File: src/rtl/aes_pkg.sv
// Shared types and helpers for the iterative AES-128 round controller.
package aes_pkg;

  localparam int unsigned NUM_ROUNDS = 10;
  localparam logic [7:0] RCON_FIRST = 8'h01;

  typedef enum logic [1:0] {
    StIdle,
    StRound,
    StFinal,
    StDone
  } ctrl_state_e;

  typedef enum logic [1:0] {
    SelInit  = 2'd0,
    SelRound = 2'd1,
    SelFinal = 2'd2
  } state_sel_e;

  typedef enum logic {
    KeyLoad   = 1'b0,
    KeyExpand = 1'b1
  } key_sel_e;

  // GF(2^8) multiply by x, reduced by the AES polynomial.
  function automatic logic [7:0] xtime(input logic [7:0] b);
    return {b[6:0], 1'b0} ^ (b[7] ? 8'h1b : 8'h00);
  endfunction

endpackage

File: src/rtl/aes_rcon_gen.sv
// Round-constant register: load to 01, double per round, clear between blocks.
module aes_rcon_gen
  import aes_pkg::*;
(
  input  logic       clk,
  input  logic       reset,
  input  logic       load,
  input  logic       advance,
  input  logic       clear,
  output logic [7:0] rcon
);

  logic [7:0] rcon_q;

  always_ff @(posedge clk) begin
    if (reset || clear) begin
      rcon_q <= 8'h00;
    end else if (load) begin
      rcon_q <= RCON_FIRST;
    end else if (advance) begin
      rcon_q <= xtime(rcon_q);
    end
  end

  assign rcon = rcon_q;

endmodule

File: src/rtl/aes_round_ctrl.sv
// Sequencer for the iterative AES-128 state/key register pair.
// Optional abort input enabled by defining AES_CTRL_ABORT_EN.
module aes_round_ctrl
  import aes_pkg::*;
#(
  parameter int unsigned NUM_ROUNDS = aes_pkg::NUM_ROUNDS
) (
  input  logic       clk,
  input  logic       reset,
`ifdef AES_CTRL_ABORT_EN
  input  logic       abort,
`endif
  input  logic       in_valid,
  output logic       in_ready,
  output logic       out_valid,
  input  logic       out_ready,
  output logic       state_en,
  output logic [1:0] state_sel,
  output logic       key_en,
  output logic       key_sel,
  output logic [7:0] rcon,
  output logic [3:0] round
);

  localparam logic [3:0] LastRound = 4'(NUM_ROUNDS - 1);

  ctrl_state_e state_q, state_d;
  logic [3:0]  round_q, round_d;
  state_sel_e  state_sel_d;
  key_sel_e    key_sel_d;
  logic        rcon_load, rcon_adv, rcon_clr;
  logic [7:0]  rcon_q;

  always_ff @(posedge clk) begin
    if (reset) begin
      state_q <= StIdle;
      round_q <= 4'd0;
    end else begin
      state_q <= state_d;
      round_q <= round_d;
    end
  end

  always_comb begin
    state_d     = state_q;
    round_d     = round_q;
    in_ready    = 1'b0;
    out_valid   = 1'b0;
    state_en    = 1'b0;
    key_en      = 1'b0;
    state_sel_d = SelInit;
    key_sel_d   = KeyLoad;
    rcon_load   = 1'b0;
    rcon_adv    = 1'b0;
    rcon_clr    = 1'b0;

    unique case (state_q)
      StIdle: begin
        in_ready = 1'b1;
        if (in_valid) begin
          state_en  = 1'b1;
          key_en    = 1'b1;
          state_d   = StRound;
          round_d   = 4'd1;
          rcon_load = 1'b1;
        end
      end
      StRound: begin
        state_en    = 1'b1;
        key_en      = 1'b1;
        state_sel_d = SelRound;
        key_sel_d   = KeyExpand;
        rcon_adv    = 1'b1;
        round_d     = round_q + 4'd1;
        if (round_q == LastRound) state_d = StFinal;
      end
      StFinal: begin
        state_en    = 1'b1;
        key_en      = 1'b1;
        state_sel_d = SelFinal;
        key_sel_d   = KeyExpand;
        rcon_clr    = 1'b1;
        round_d     = 4'd0;
        state_d     = StDone;
      end
      StDone: begin
        out_valid = 1'b1;
        if (out_ready) state_d = StIdle;
      end
      default: begin
        state_d = StIdle;
        round_d = 4'd0;
      end
    endcase

`ifdef AES_CTRL_ABORT_EN
    if (abort && state_q != StIdle) begin
      out_valid   = 1'b0;
      state_en    = 1'b0;
      key_en      = 1'b0;
      state_sel_d = SelInit;
      key_sel_d   = KeyLoad;
      rcon_adv    = 1'b0;
      rcon_clr    = 1'b1;
      state_d     = StIdle;
      round_d     = 4'd0;
    end
`endif

    // Outputs read idle-quiet for the whole reset cycle, even before state_q settles.
    if (reset) begin
      in_ready    = 1'b0;
      out_valid   = 1'b0;
      state_en    = 1'b0;
      key_en      = 1'b0;
      state_sel_d = SelInit;
      key_sel_d   = KeyLoad;
    end
  end

  aes_rcon_gen u_rcon_gen (
    .clk     (clk),
    .reset   (reset),
    .load    (rcon_load),
    .advance (rcon_adv),
    .clear   (rcon_clr),
    .rcon    (rcon_q)
  );

  assign state_sel = state_sel_d;
  assign key_sel   = key_sel_d;
  assign rcon      = reset ? 8'h00 : rcon_q;
  assign round     = reset ? 4'd0 : round_q;

endmodule

File: config.mk
export PLATFORM = asap7
export DESIGN_NAME = aes_round_ctrl
export DESIGN_NICKNAME = d
export VERILOG_FILES = /design/src/rtl/aes_pkg.sv /design/src/rtl/aes_rcon_gen.sv /design/src/rtl/aes_round_ctrl.sv
export SDC_FILE = /design/constraint.sdc
export NUM_CORES = 1
export LEC_CHECK = 0
export ABC_AREA = 0
export BUFFER_PORTS_ARGS = -buffer_cell BUFx2_ASAP7_75t_R
export CAP_MARGIN = 0
export CORE_MARGIN = 1
export CORE_UTILIZATION = 35
export CORNER = TC
export DETAILED_ROUTE_END_ITERATION = 8
export GPL_TIMING_DRIVEN = 0
export HOLD_SLACK_MARGIN = 5.0
export PLACE_DENSITY = 0.57
export SLEW_MARGIN = 20
export SYNTH_ARGS = -nofsm -noshare
export SYNTH_HDL_FRONTEND = slang
export SYNTH_SLANG_ARGS = --single-unit
File: constraint.sdc
# times in ps, capacitances in fF
create_clock -name clk -period 236 [get_ports clk]
set_clock_uncertainty 15 [all_clocks]
set_input_delay 11.8 -clock clk [delete_from_list [all_inputs] [get_ports clk]]
set_output_delay 11.8 -clock clk [all_outputs]
set_load 2 [all_outputs]
# Yosys cells after proc, flatten, opt, wreduce, memory -nomap -nowiden
# Cells that the tools add are included.
totals:
  inputBits: 4
  out_inout_bits: 19
  elab_cells: 46
  register_bits: 14
op_classes:
  addsub: 1
  reduce_logical: 8
  n_mux: 25
  bitwise_logic: 1
  n_eq_ne: 7
op_table:
  columns: ["cell", "count"]
  rows:
  - ["$mux W1", 13]
  - ["$pmux W4 S3", 1]
  - ["$mux W2", 4]
  - ["$mux W4", 2]
  - ["$mux W8", 1]
  - ["$pmux W2 S4", 1]
  - ["$xor A8 B5 Y8", 1]
  - ["$ne A2 B2 Y1 const B", 3]
  - ["$mux W5", 1]
  - ["$add A4 B1 Y4 const B", 1]
  - ["$eq A2 B2 Y1 const B", 2]
  - ["$eq A4 B4 Y1 const B", 1]
  - ["$pmux W2 S2", 1]
  - ["$reduce_or A2 Y1", 2]
  - ["$reduce_and A3 Y1", 1]
  - ["$reduce_bool A3 Y1", 1]
  - ["$eq A2 B1 Y1 const B", 1]
  - ["$logic_not A2 Y1", 1]
  - ["$pmux W1 S2", 1]
  - ["$reduce_and A2 Y1", 1]
  - ["$reduce_bool A2 Y1", 1]
  - ["$logic_or A1 B1 Y1", 1]

# Depth between registers and ports, before layout
# Gate-level depths: netlist of run 1.
logic_depth:
  word_depth: 4
  mapped_depth: 5
  mapped_depth_nobuf: 4

# Cells and area by module
# From an unflattened synthesis of run 1, not the netlist that was laid out.
hier_totals:
  hier_cells: 107
  hier_area_um2: 12.685
by_module_without_submodules:
  columns: ["mod", "seq_area_each_um2", "instances", "area_per_inst_um2", "cells_per_inst"]
  rows:
  - ["aes_round_ctrl", 1.750, 1, 7.130, 66]
  - ["aes_rcon_gen", 2.333, 1, 5.555, 41]

# Worst setup path before layout of run 1
# OpenSTA, ideal clock, no wires.
synth_path:
  path_type: "register to register"
  startpoint: "reg state_q[0]"
  endpoint: "reg state_q[0]"
  required_ps: 214.2
  period_less_slack_ps: 212.5
  t_arrival_ps: 190.7
  path_stages_with_launch: 5
  setup_time_ps: 6.8
  setup_slack_ps: 23.5
  path_cell_list: "DFFHQNx1 > INVx4 > NAND2x2 > OR5x1 > OA211x2"
synth_between:
  elab_chain_len: 3
synth_lines:
  columns: ["item", "line", "rtl"]
  rows:
  - ["start, declared", "aes_round_ctrl.sv:27", "ctrl_state_e state_q, state_d;"]
  - ["start signal, assigned", "aes_round_ctrl.sv:36", "state_q <= StIdle;"]
  - ["start signal, assigned", "aes_round_ctrl.sv:39", "state_q <= state_d;"]
  - ["$eq A2 B1 Y1 (tied with other cells)", "aes_round_ctrl.sv:57", "unique case (state_q)"]
  - ["$ne A2 B2 Y1 (no source line)", null, null]
  - ["$reduce_and A3 Y1 (no source line)", null, null]
# Several ways; a longest one is shown, not always the timed one.
# A chain may end at the register's enable or synchronous reset.

# Worst setup path in the final report of run 1
layout_path:
  startpoint: "reg state_q[1]"
  endpoint: "out key_sel"
layout_between:
  elab_chain_len: 4
layout_lines:
  columns: ["item", "line", "rtl"]
  rows:
  - ["$eq A2 B1 Y1 / $eq A2 B2 Y1 (equally long branches)", "aes_round_ctrl.sv:57", null]
  - ["$reduce_or A2 Y1 (no source line) (*)", null, null]
  - ["$mux W1 (*)", "aes_round_ctrl.sv:57", null]
  - ["$mux W1 (*)", "aes_round_ctrl.sv:111", "if (reset) begin"]
  - ["end, declared", "aes_round_ctrl.sv:20", "output logic key_sel,"]
# Mark *: on every way between the ends. The rest lies on a longest branch, timed or not.

==> results.yml, run 1 <==
logic_synthesis:
  syn_inst: 99
  ys_top_cells_by_area: "DFFHQNx1 (33%), OA211x2 (11%), NOR2x1 (10%)"
  synth_nets: 103
  synth_top_area_share_pct: 33.5
  yosys.area.top_type: "DFFHQNx1"
  netlist_area_sq_um: 12.2
  ys_seq_elements: 14
  synth_cell_types: 22
  synth.avg_cell_area_sq_um: 0.123
  yosys_warnings: 1
  ys_seq_area_share_pct: 33.5
worst_setup_path:
  cp-endpoint: "key_sel"
  ff2ff_path_depth: 5
  arrival_ps: 206
  critPathKind: "reg -> out"
  r2r_start: "state_q[0]"
  cp-start-kind: "register"
  cp.required_ps: 209
  endpoint_kind: "output pin"
  cp_max_fo: 7
  startpoint: "state_q[1]"
  r2r_setup_slack_ps: 13
  r2r-end: "round_q[3]"
timing:
  fin_crit_ps: 233
  setup_violations: 0
  timing.fmax_mhz: 4300
  worstMarginPinSlew_ps: 60.4
  final-hold-violation-count: 0
  fin_setup_tns_ps: 0
  period_share_pct: 98.7
  slew_headroom_pct: 81.1
  rsz0062_at_grt: "true"
  slew_viol_final: 0
layout:
  drive_above_1_share_pct: 51.9
  final_util_pct: 50.4
  areaGrowthSynthToFinish_pct: 36.6
  finalNonFillerCells: 177
  n_antenna_cell: 0
  fin_nets: 140
  postLayoutCellArea_sq_um: 16.7
detailed_routing:
  drt_wl_total_um: 238
  wire_per_inst_um: 1.34
  antenna_left: 0
  viasPerCell: 5.69
  drcViolationCount: 0
  drt_first_pass_iters: 3
  dr.first_iter.drc_count: 41
  via_count: 1007
global_route:
  grt_util_all_layers_pct: 5.16
  grt_pass1_vias: 946
  grt_max_degree: 11
  grt_first_pass_wirelength_um: 402
  grt-ovfl-total: 0
die:
  start_util_pct: 36.9
  die-area_sq_um: 62.5
  rows: 21
  die_h_um: 7.90
  die_w_um: 7.90
  num_io_pins: 23
  core_sq_um: 33.1
pwr:
  leakagePower_nw: 15.8
  power.ir.vdd_worst_mv: 5.99
  powerDensity_nw_per_um2: 9840
place:
  dp_hpwl_um: 175
  placed_area_sq_um: 15.0
  gp_congestion: 0.458
  port_buffers: 21
  place_inst: 162
cts:
  clk_pin_slew_ps: 27
  h-tree-depth: 1
  cts_buffers: 3
  clk_latency_ps: 43
  cts.sinks: 14
  cts-root-buf: "BUFx2"
  clk_path_buf_depth: 2
  tritoncts: "done"
hold_path:
  holdCritPathClass: "in -> reg"
  timing.hold.worst.start: "out_ready"
run:
  cap_violations: 0
outcome:
  status: "complete, no violations"
-- synthesized netlist by cell type --
master / number
DFFHQNx1: 14
NOR2x1: 14
OA211x2: 12
INVx1: 9
NAND2x1: 8
AND3x1: 5
BUFx2: 5
OR3x1: 5
AND2x2: 4
OA21x2: 4
AO21x1: 3
AOI21x1: 3
XOR2x2: 3
AOI211x1: 2
AND4x1: 1
AND5x1: 1
BUFx3: 1
BUFx6f: 1
INVx4: 1
NAND2x2: 1
OR5x1: 1
XNOR2x2: 1
-- cells by family (layout without fill, tap and decap cells) --
family	Yosys count	after routing	synth area share (%)
simple gates	40	40	29.7
xor+xnor	4	4	5.26
flops	14	14	33.5
buf+inv	17	53	8.84
compound gates	24	24	22.7
-- stage by stage --
step	worst slack (ps)	power (mW)	hold slack, ps
floorplan	23.5	0.109	12.1
global placement	3.70	0.116	16.0
detailed placement	3.83	0.116	15.3
CTS	0.157	0.164	10.0
global route	-5.67	0.170	9.50
finish	3.18	0.164	10.9
-- where the power goes --
group / internal (mW) / switching (mW) / leakage, nW
clock network: 0.0208 / 0.0235 / 0.341
logic: 0.0218 / 0.0200 / 12.3
registers: 0.0744 / 0.00337 / 3.12
-- flip-flops by register name, indices dropped and copies added (netlist names) --
signal and cells:
u_rcon_gen.rcon 8, state_q 2, round_q 4
-- critical path, stage by stage (launching register included) --
cell	delay, ps
DFFHQNx1	65
BUFx6f	24
INVx2	14
NAND2x1	22
AOI21x1	12
BUFx2	25
-- worst min path at each step --
stage / to / slack [ps] / cells after the start
global placement: u_rcon_gen.rcon[0] / 16 / 2
finish: state_q[1] / 11 / 5
detailed placement: u_rcon_gen.rcon[0] / 15 / 2
CTS: state_q[1] / 10 / 5
floorplan: round_q[0] / 12 / 2
global route: state_q[1] / 9 / 5
-- cell usage in the layout, fill, tap and decap left out --
| cell | synthesis | final |
|---|---|---|
| BUFx3 | 1 | 7 |
| INVx1 | 9 | 8 |
| BUFx6f | 1 | 4 |
| XNOR2x2 | 1 | 1 |
| INVx4 | 1 | 1 |
| AND2x4 | 0 | 1 |
| NAND2x1 | 8 | 8 |
| AND4x1 | 1 | 1 |
| AND5x1 | 1 | 1 |
| OR5x1 | 1 | 1 |
| NAND2x2 | 1 | 1 |
| INVx2 | 0 | 1 |
| DFFHQNx1 | 14 | 14 |
| OR3x1 | 5 | 5 |
| AO21x1 | 3 | 3 |
| BUFx4f | 0 | 1 |
| OA211x2 | 12 | 12 |
| OA21x2 | 4 | 4 |
| AOI211x1 | 2 | 2 |
| BUFx2 | 5 | 30 |
| AND2x2 | 4 | 3 |
| AOI21x1 | 3 | 3 |
| AND3x1 | 5 | 5 |
| NOR2x1 | 14 | 14 |
| BUFx12f | 0 | 1 |
| XOR2x2 | 3 | 3 |
-- final cells by class --
cell class	count	area (sq um)
repair buffers	33	2.77
fillers	191	16.4
plain buffers	6	0.656
clock buffers	4	0.335
inverters	10	0.496
multi-input cells	68	7.10
flip-flops and latches	14	4.08
well taps	42	1.22
-- timing repair --
item / in CTS / in global routing
endpoints found under the setup margin: 4 / 4
pin swaps: 2 / 1
cloned: 0 / 0
resized for setup: 8 / 3
setup buffers: 6 / 0
hold endpoints to repair: 5 / 0
hold buffers: 6 / 0
-- per-layer routing --
metal / vias up / global-route usage, % / routed length (um)
M5: 0 / 1.71 / 13
M7: - / 0 / 0
M4: 17 / 2.89 / 20
M1: 407 / - / -
M2: 529 / 11.4 / 96
M6: 0 / 0 / 0
M3: 54 / 9.41 / 108
(Power assumes the default switching activity.)
==> run 2, diff against run 1 <==
- CORE_UTILIZATION: 35 -> 40
- PLACE_DENSITY: 0.57 -> 0.64
==> results.yml, run 2 (synthesized netlist as in run 1, its figures left out) <==
pwr:
  p_comb_share_pct: 26.7
  switchingPower_mw: 0.0454
  power_mw: 0.154
  intPower_mw: 0.109
  powerDensity_nw_per_um2: 9300
  leakagePower_nw: 15.8
  power.ir.vdd_worst_mv: 4.85
  p_clk_share_pct: 22.8
  swShare_pct: 29.5
  pwr-share-seq_pct: 50.5
place:
  place_ws_ps: 2.55
  gp_congestion: 0.465
  placed_area_sq_um: 14.9
  port_buffers: 21
  dp_hpwl_um: 171
  place_inst: 160
worst_setup_path:
  arrival_ps: 206
  path_delay_family: "buffers and inverters"
  endpoint_kind: "output pin"
  critical_path_buf_inv_count: 4
  crit_path_cell_trace: "BUFx6f > BUFx6f > OR3x1 > INVx1 > BUFx3"
  max_stage_delay_ps: 61
  critPathKind: "reg -> out"
  cpMaxStageDelayCell: "DFFHQNx1"
  cp.required_ps: 209
  cp_max_fo: 9
  cp_common_cell: "BUFx6f"
  cp-start-kind: "register"
cts:
  clk_latency_ps: 42
  cts.sinks: 14
  cts-root-buf: "BUFx2"
  clk_path_buf_depth: 2
  tritoncts: "done"
  clk_pin_slew_ps: 26
  h-tree-depth: 1
  cts_buffers: 3
detailed_routing:
  drt_first_pass_iters: 4
  via_count: 1033
  antenna_left: 0
  drcViolationCount: 0
  dr.first_iter.drc_count: 28
  wire_per_inst_um: 1.39
  drt_wl_total_um: 246
  viasPerCell: 5.84
die:
  die-area_sq_um: 56.6
  die_w_um: 7.52
  core_sq_um: 29.5
  die_h_um: 7.52
  num_io_pins: 23
  rows: 20
  start_util_pct: 41.4
layout:
  final_common_cell: "BUFx2"
  final_util_pct: 56.3
  fin_nets: 143
  areaGrowthSynthToFinish_pct: 35.8
  finalNonFillerCells: 177
  fillers: 159
  drive_above_1_share_pct: 52.6
  layout_common_cells: "BUFx2 (30), NOR2x1 (14), DFFHQNx1 (14)"
  largest_reg_flops: 8
  postLayoutCellArea_sq_um: 16.6
  n_antenna_cell: 0
timing:
  fin_crit_ps: 233
  whs_ps: 6.47
  setup_ws_ps: 2.86
  slew_viol_final: 0
  final-hold-violation-count: 0
  worstMarginPinSlew_ps: 59.8
  rsz0062_at_grt: "true"
  slew_headroom_pct: 81.3
  period_share_pct: 98.8
  fin_setup_tns_ps: 0
  setup_violations: 0
  timing.fmax_mhz: 4290
global_route:
  grt.m2_usage_pct: 11.8
  m3_usage_pct: 11.6
  grt_max_degree: 11
  grt_use_m4_pct: 1.73
  grt-ovfl-total: 0
  grt_util_all_layers_pct: 5.57
  grt_first_pass_wirelength_um: 420
  grt-busiest-layer: "M2"
  grt_pass1_vias: 993
run:
  cap_violations: 0
hold_path:
  holdCritPathClass: "in -> reg"
outcome:
  status: "complete, no violations"
## run 2: changes by cell type in the layout (fill, tap and decap cells not counted), sizes merged
cell and change:
BUF +2
## run 2: repair_timing
item / in CTS / in global routing
setup endpoints to repair: 4 / 4
gates cloned: 0 / 0
hold buffers: 6 / 0
setup buffers: 9 / 0
gates resized for setup: 8 / 2
pin swaps: 2 / 0
hold endpoints to repair: 5 / 0
## run 2: power groups by stage
stage / Clock [mW] / Sequential (mW) / Combinational, mW
6_report: 0.0352 / 0.0779 / 0.0412
5_1_grt: 0.0374 / 0.0782 / 0.0431
4_1_cts: 0.0357 / 0.0779 / 0.0412
3_5_place_dp: 0 / 0.0810 / 0.0352
3_3_place_gp: 0 / 0.0809 / 0.0350
2_1_floorplan: 0 / 0.0806 / 0.0280
## run 2: layout make-up
class / count / area, sq um / share of cell area (%)
Inverter: 10 / 0.496 / 2.99
Clock buffer: 3 / 0.219 / 1.32
Buffer: 6 / 0.656 / 3.96
Sequential cell: 14 / 4.08 / 24.6
Tap cell: 40 / 1.17 / 7.04
Multi-Input combinational cell: 68 / 7.10 / 42.8
Timing Repair Buffer: 36 / 2.86 / 17.2
## run 2: worst paths after layout
path | slack [ps] | to | depth (start not counted) | start
worst min-delay path | 6 | state_q[0] | 4 | out_ready
worst max register to register | 9 | state_q[0] | 5 | state_q[0]
worst min register to register | 64 | u_rcon_gen.rcon[0] | 2 | u_rcon_gen.rcon[7]
worst max-delay path | 3 | out_valid | 5 | state_q[0]
## run 2: per-layer routing
metal | vias to the layer above | wire length, um
M7 | - | 0
M6 | 0 | 0
M5 | 0 | 9
M4 | 17 | 21
M3 | 69 | 122
M2 | 535 | 93
M1 | 412 | -
## run 2: worst min-delay path, stage by stage
cell and delay (ps):
BUFx2 13, BUFx2 17, NAND2x1 7, OA211x2 30
==> run 3, diff against run 2 <==
- CTS_BUF_LIST: unset -> BUFx16f_ASAP7_75t_R
- TNS_END_PERCENT: unset -> 10
==> results.yml, run 3 (synthesized netlist as in run 1, its figures left out) <==
worst_setup_path:
  path_delay_family: "simple AND/OR/NAND/NOR gates"
  cp_max_fo: 10
  critical_path_buf_inv_count: 2
  cpMaxStageDelayCell: "DFFHQNx1"
  cp-start-kind: "register"
  crit_path_cell_trace: "BUFx3 > INVx4 > NAND2x2 > OR5x1 > OA211x2"
  max_stage_delay_ps: 56
  endpoint_kind: "register"
  arrival_ps: 250
  critPathKind: "reg -> reg"
  cp.required_ps: 251
layout:
  largest_reg_flops: 8
  drive_above_1_share_pct: 48.8
  layout_common_cells: "BUFx2 (26), NOR2x1 (14), DFFHQNx1 (14)"
  final_common_cell: "BUFx2"
  postLayoutCellArea_sq_um: 16.6
  fin_nets: 135
  areaGrowthSynthToFinish_pct: 36.2
  n_antenna_cell: 0
timing:
  slew_viol_final: 0
  setup_ws_ps: 0.973
  fin_crit_ps: 235
  worstMarginPinSlew_ps: 61.2
  fin_setup_tns_ps: 0
  timing.fmax_mhz: 4250
  rsz0062_at_grt: "true"
  setup_violations: 0
  final-hold-violation-count: 0
  slew_headroom_pct: 80.9
  period_share_pct: 99.6
detailed_routing:
  drt_wl_total_um: 243
  dr.first_iter.drc_count: 25
  wire_per_inst_um: 1.44
  viasPerCell: 5.98
  drcViolationCount: 0
  via_count: 1011
  antenna_left: 0
  drt_first_pass_iters: 2
die:
  start_util_pct: 41.4
  die_w_um: 7.52
  num_io_pins: 23
  die_h_um: 7.52
  core_sq_um: 29.5
  rows: 20
  die-area_sq_um: 56.6
global_route:
  grt_max_degree: 11
  grt-ovfl-total: 0
  grt_first_pass_wirelength_um: 412
  grt_util_all_layers_pct: 5.49
  grt_pass1_vias: 931
cts:
  cts-root-buf: "BUFx16f"
  cts.sinks: 14
  clk_latency_ps: 35
  clk_pin_slew_ps: 9
  tritoncts: "done"
  h-tree-depth: 1
  clk_path_buf_depth: 2
  cts_buffers: 3
place:
  place_ws_ps: 2.55
  dp_hpwl_um: 171
  placed_area_sq_um: 14.9
  gp_congestion: 0.465
  port_buffers: 21
outcome:
  status: "complete, no violations"
pwr:
  leakagePower_nw: 15.8
  powerDensity_nw_per_um2: 14200
  power.ir.vdd_worst_mv: 7.65
hold_path:
  holdCritPathClass: "in -> reg"
run:
  cap_violations: 0
[run 3: cell count changes in the layout (fill, tap and decap cells not counted), sizes merged]
| cell | change |
|---|---|
| BUF | -8 |
[run 3: through the flow]
step | cells | util, % | hold WS [ps] | total power [mW]
2_1_floorplan | 99 | - | 12.1 | 0.109
3_3_place_gp | 160 | 50.6 | 15.6 | 0.116
3_5_place_dp | 160 | 50.6 | 15.3 | 0.116
4_1_cts | 169 | 56.2 | 9.20 | 0.236
5_1_grt | 169 | 56.4 | 13.0 | 0.241
6_report | 169 | 56.4 | 9.25 | 0.237
[run 3: report_power, final]
| part | switching [mW] | total, mW | internal, mW |
|---|---|---|---|
| sequential | 0.00345 | 0.0794 | 0.0760 |
| clock | 0.0302 | 0.118 | 0.0878 |
| combinational | 0.0196 | 0.0393 | 0.0197 |
[run 3: worst min-delay path: stages]
cell     delay [ps]
BUFx2            13
BUFx2            17
AO21x1           19
AOI21x1           9
[run 3: final cells by class]
type / count / area, sq um
fillers: 165 / 12.8
multi-input cells: 68 / 7.10
flip-flops and latches: 14 / 4.08
repair buffers: 27 / 2.08
well taps: 40 / 1.17
clock buffers: 3 / 0.962
plain buffers: 7 / 0.744
inverters: 10 / 0.481
[run 3: worst paths after layout]
path | startpoint | to | slack [ps] | cells past startpoint
setup / recovery | state_q[0] | state_q[0] | 1 | 5
hold / removal | out_ready | state_q[1] | 9 | 4
setup reg to reg | state_q[0] | state_q[0] | 1 | 5
hold reg to reg | round_q[0] | round_q[0] | 66 | 2
[run 3: layer usage]
metal  GRT usage, %  vias to the layer above  wire length [um]
M7                0                        -                 0
M6                0                        0                 0
M5             1.91                        0                 9
M4             1.58                       17                14
M3             11.1                       46               120
M2             12.2                      552                98
M1                -                      396                 -
[run 3: timing repair]
action                                  4_1_cts  5_1_grt
hold buffers                                  3        0
setup buffers                                 3        0
endpoints found under the hold margin         4        0
endpoints found under the setup margin        2        3
pin swaps                                     1        2
resized for setup                             5        2
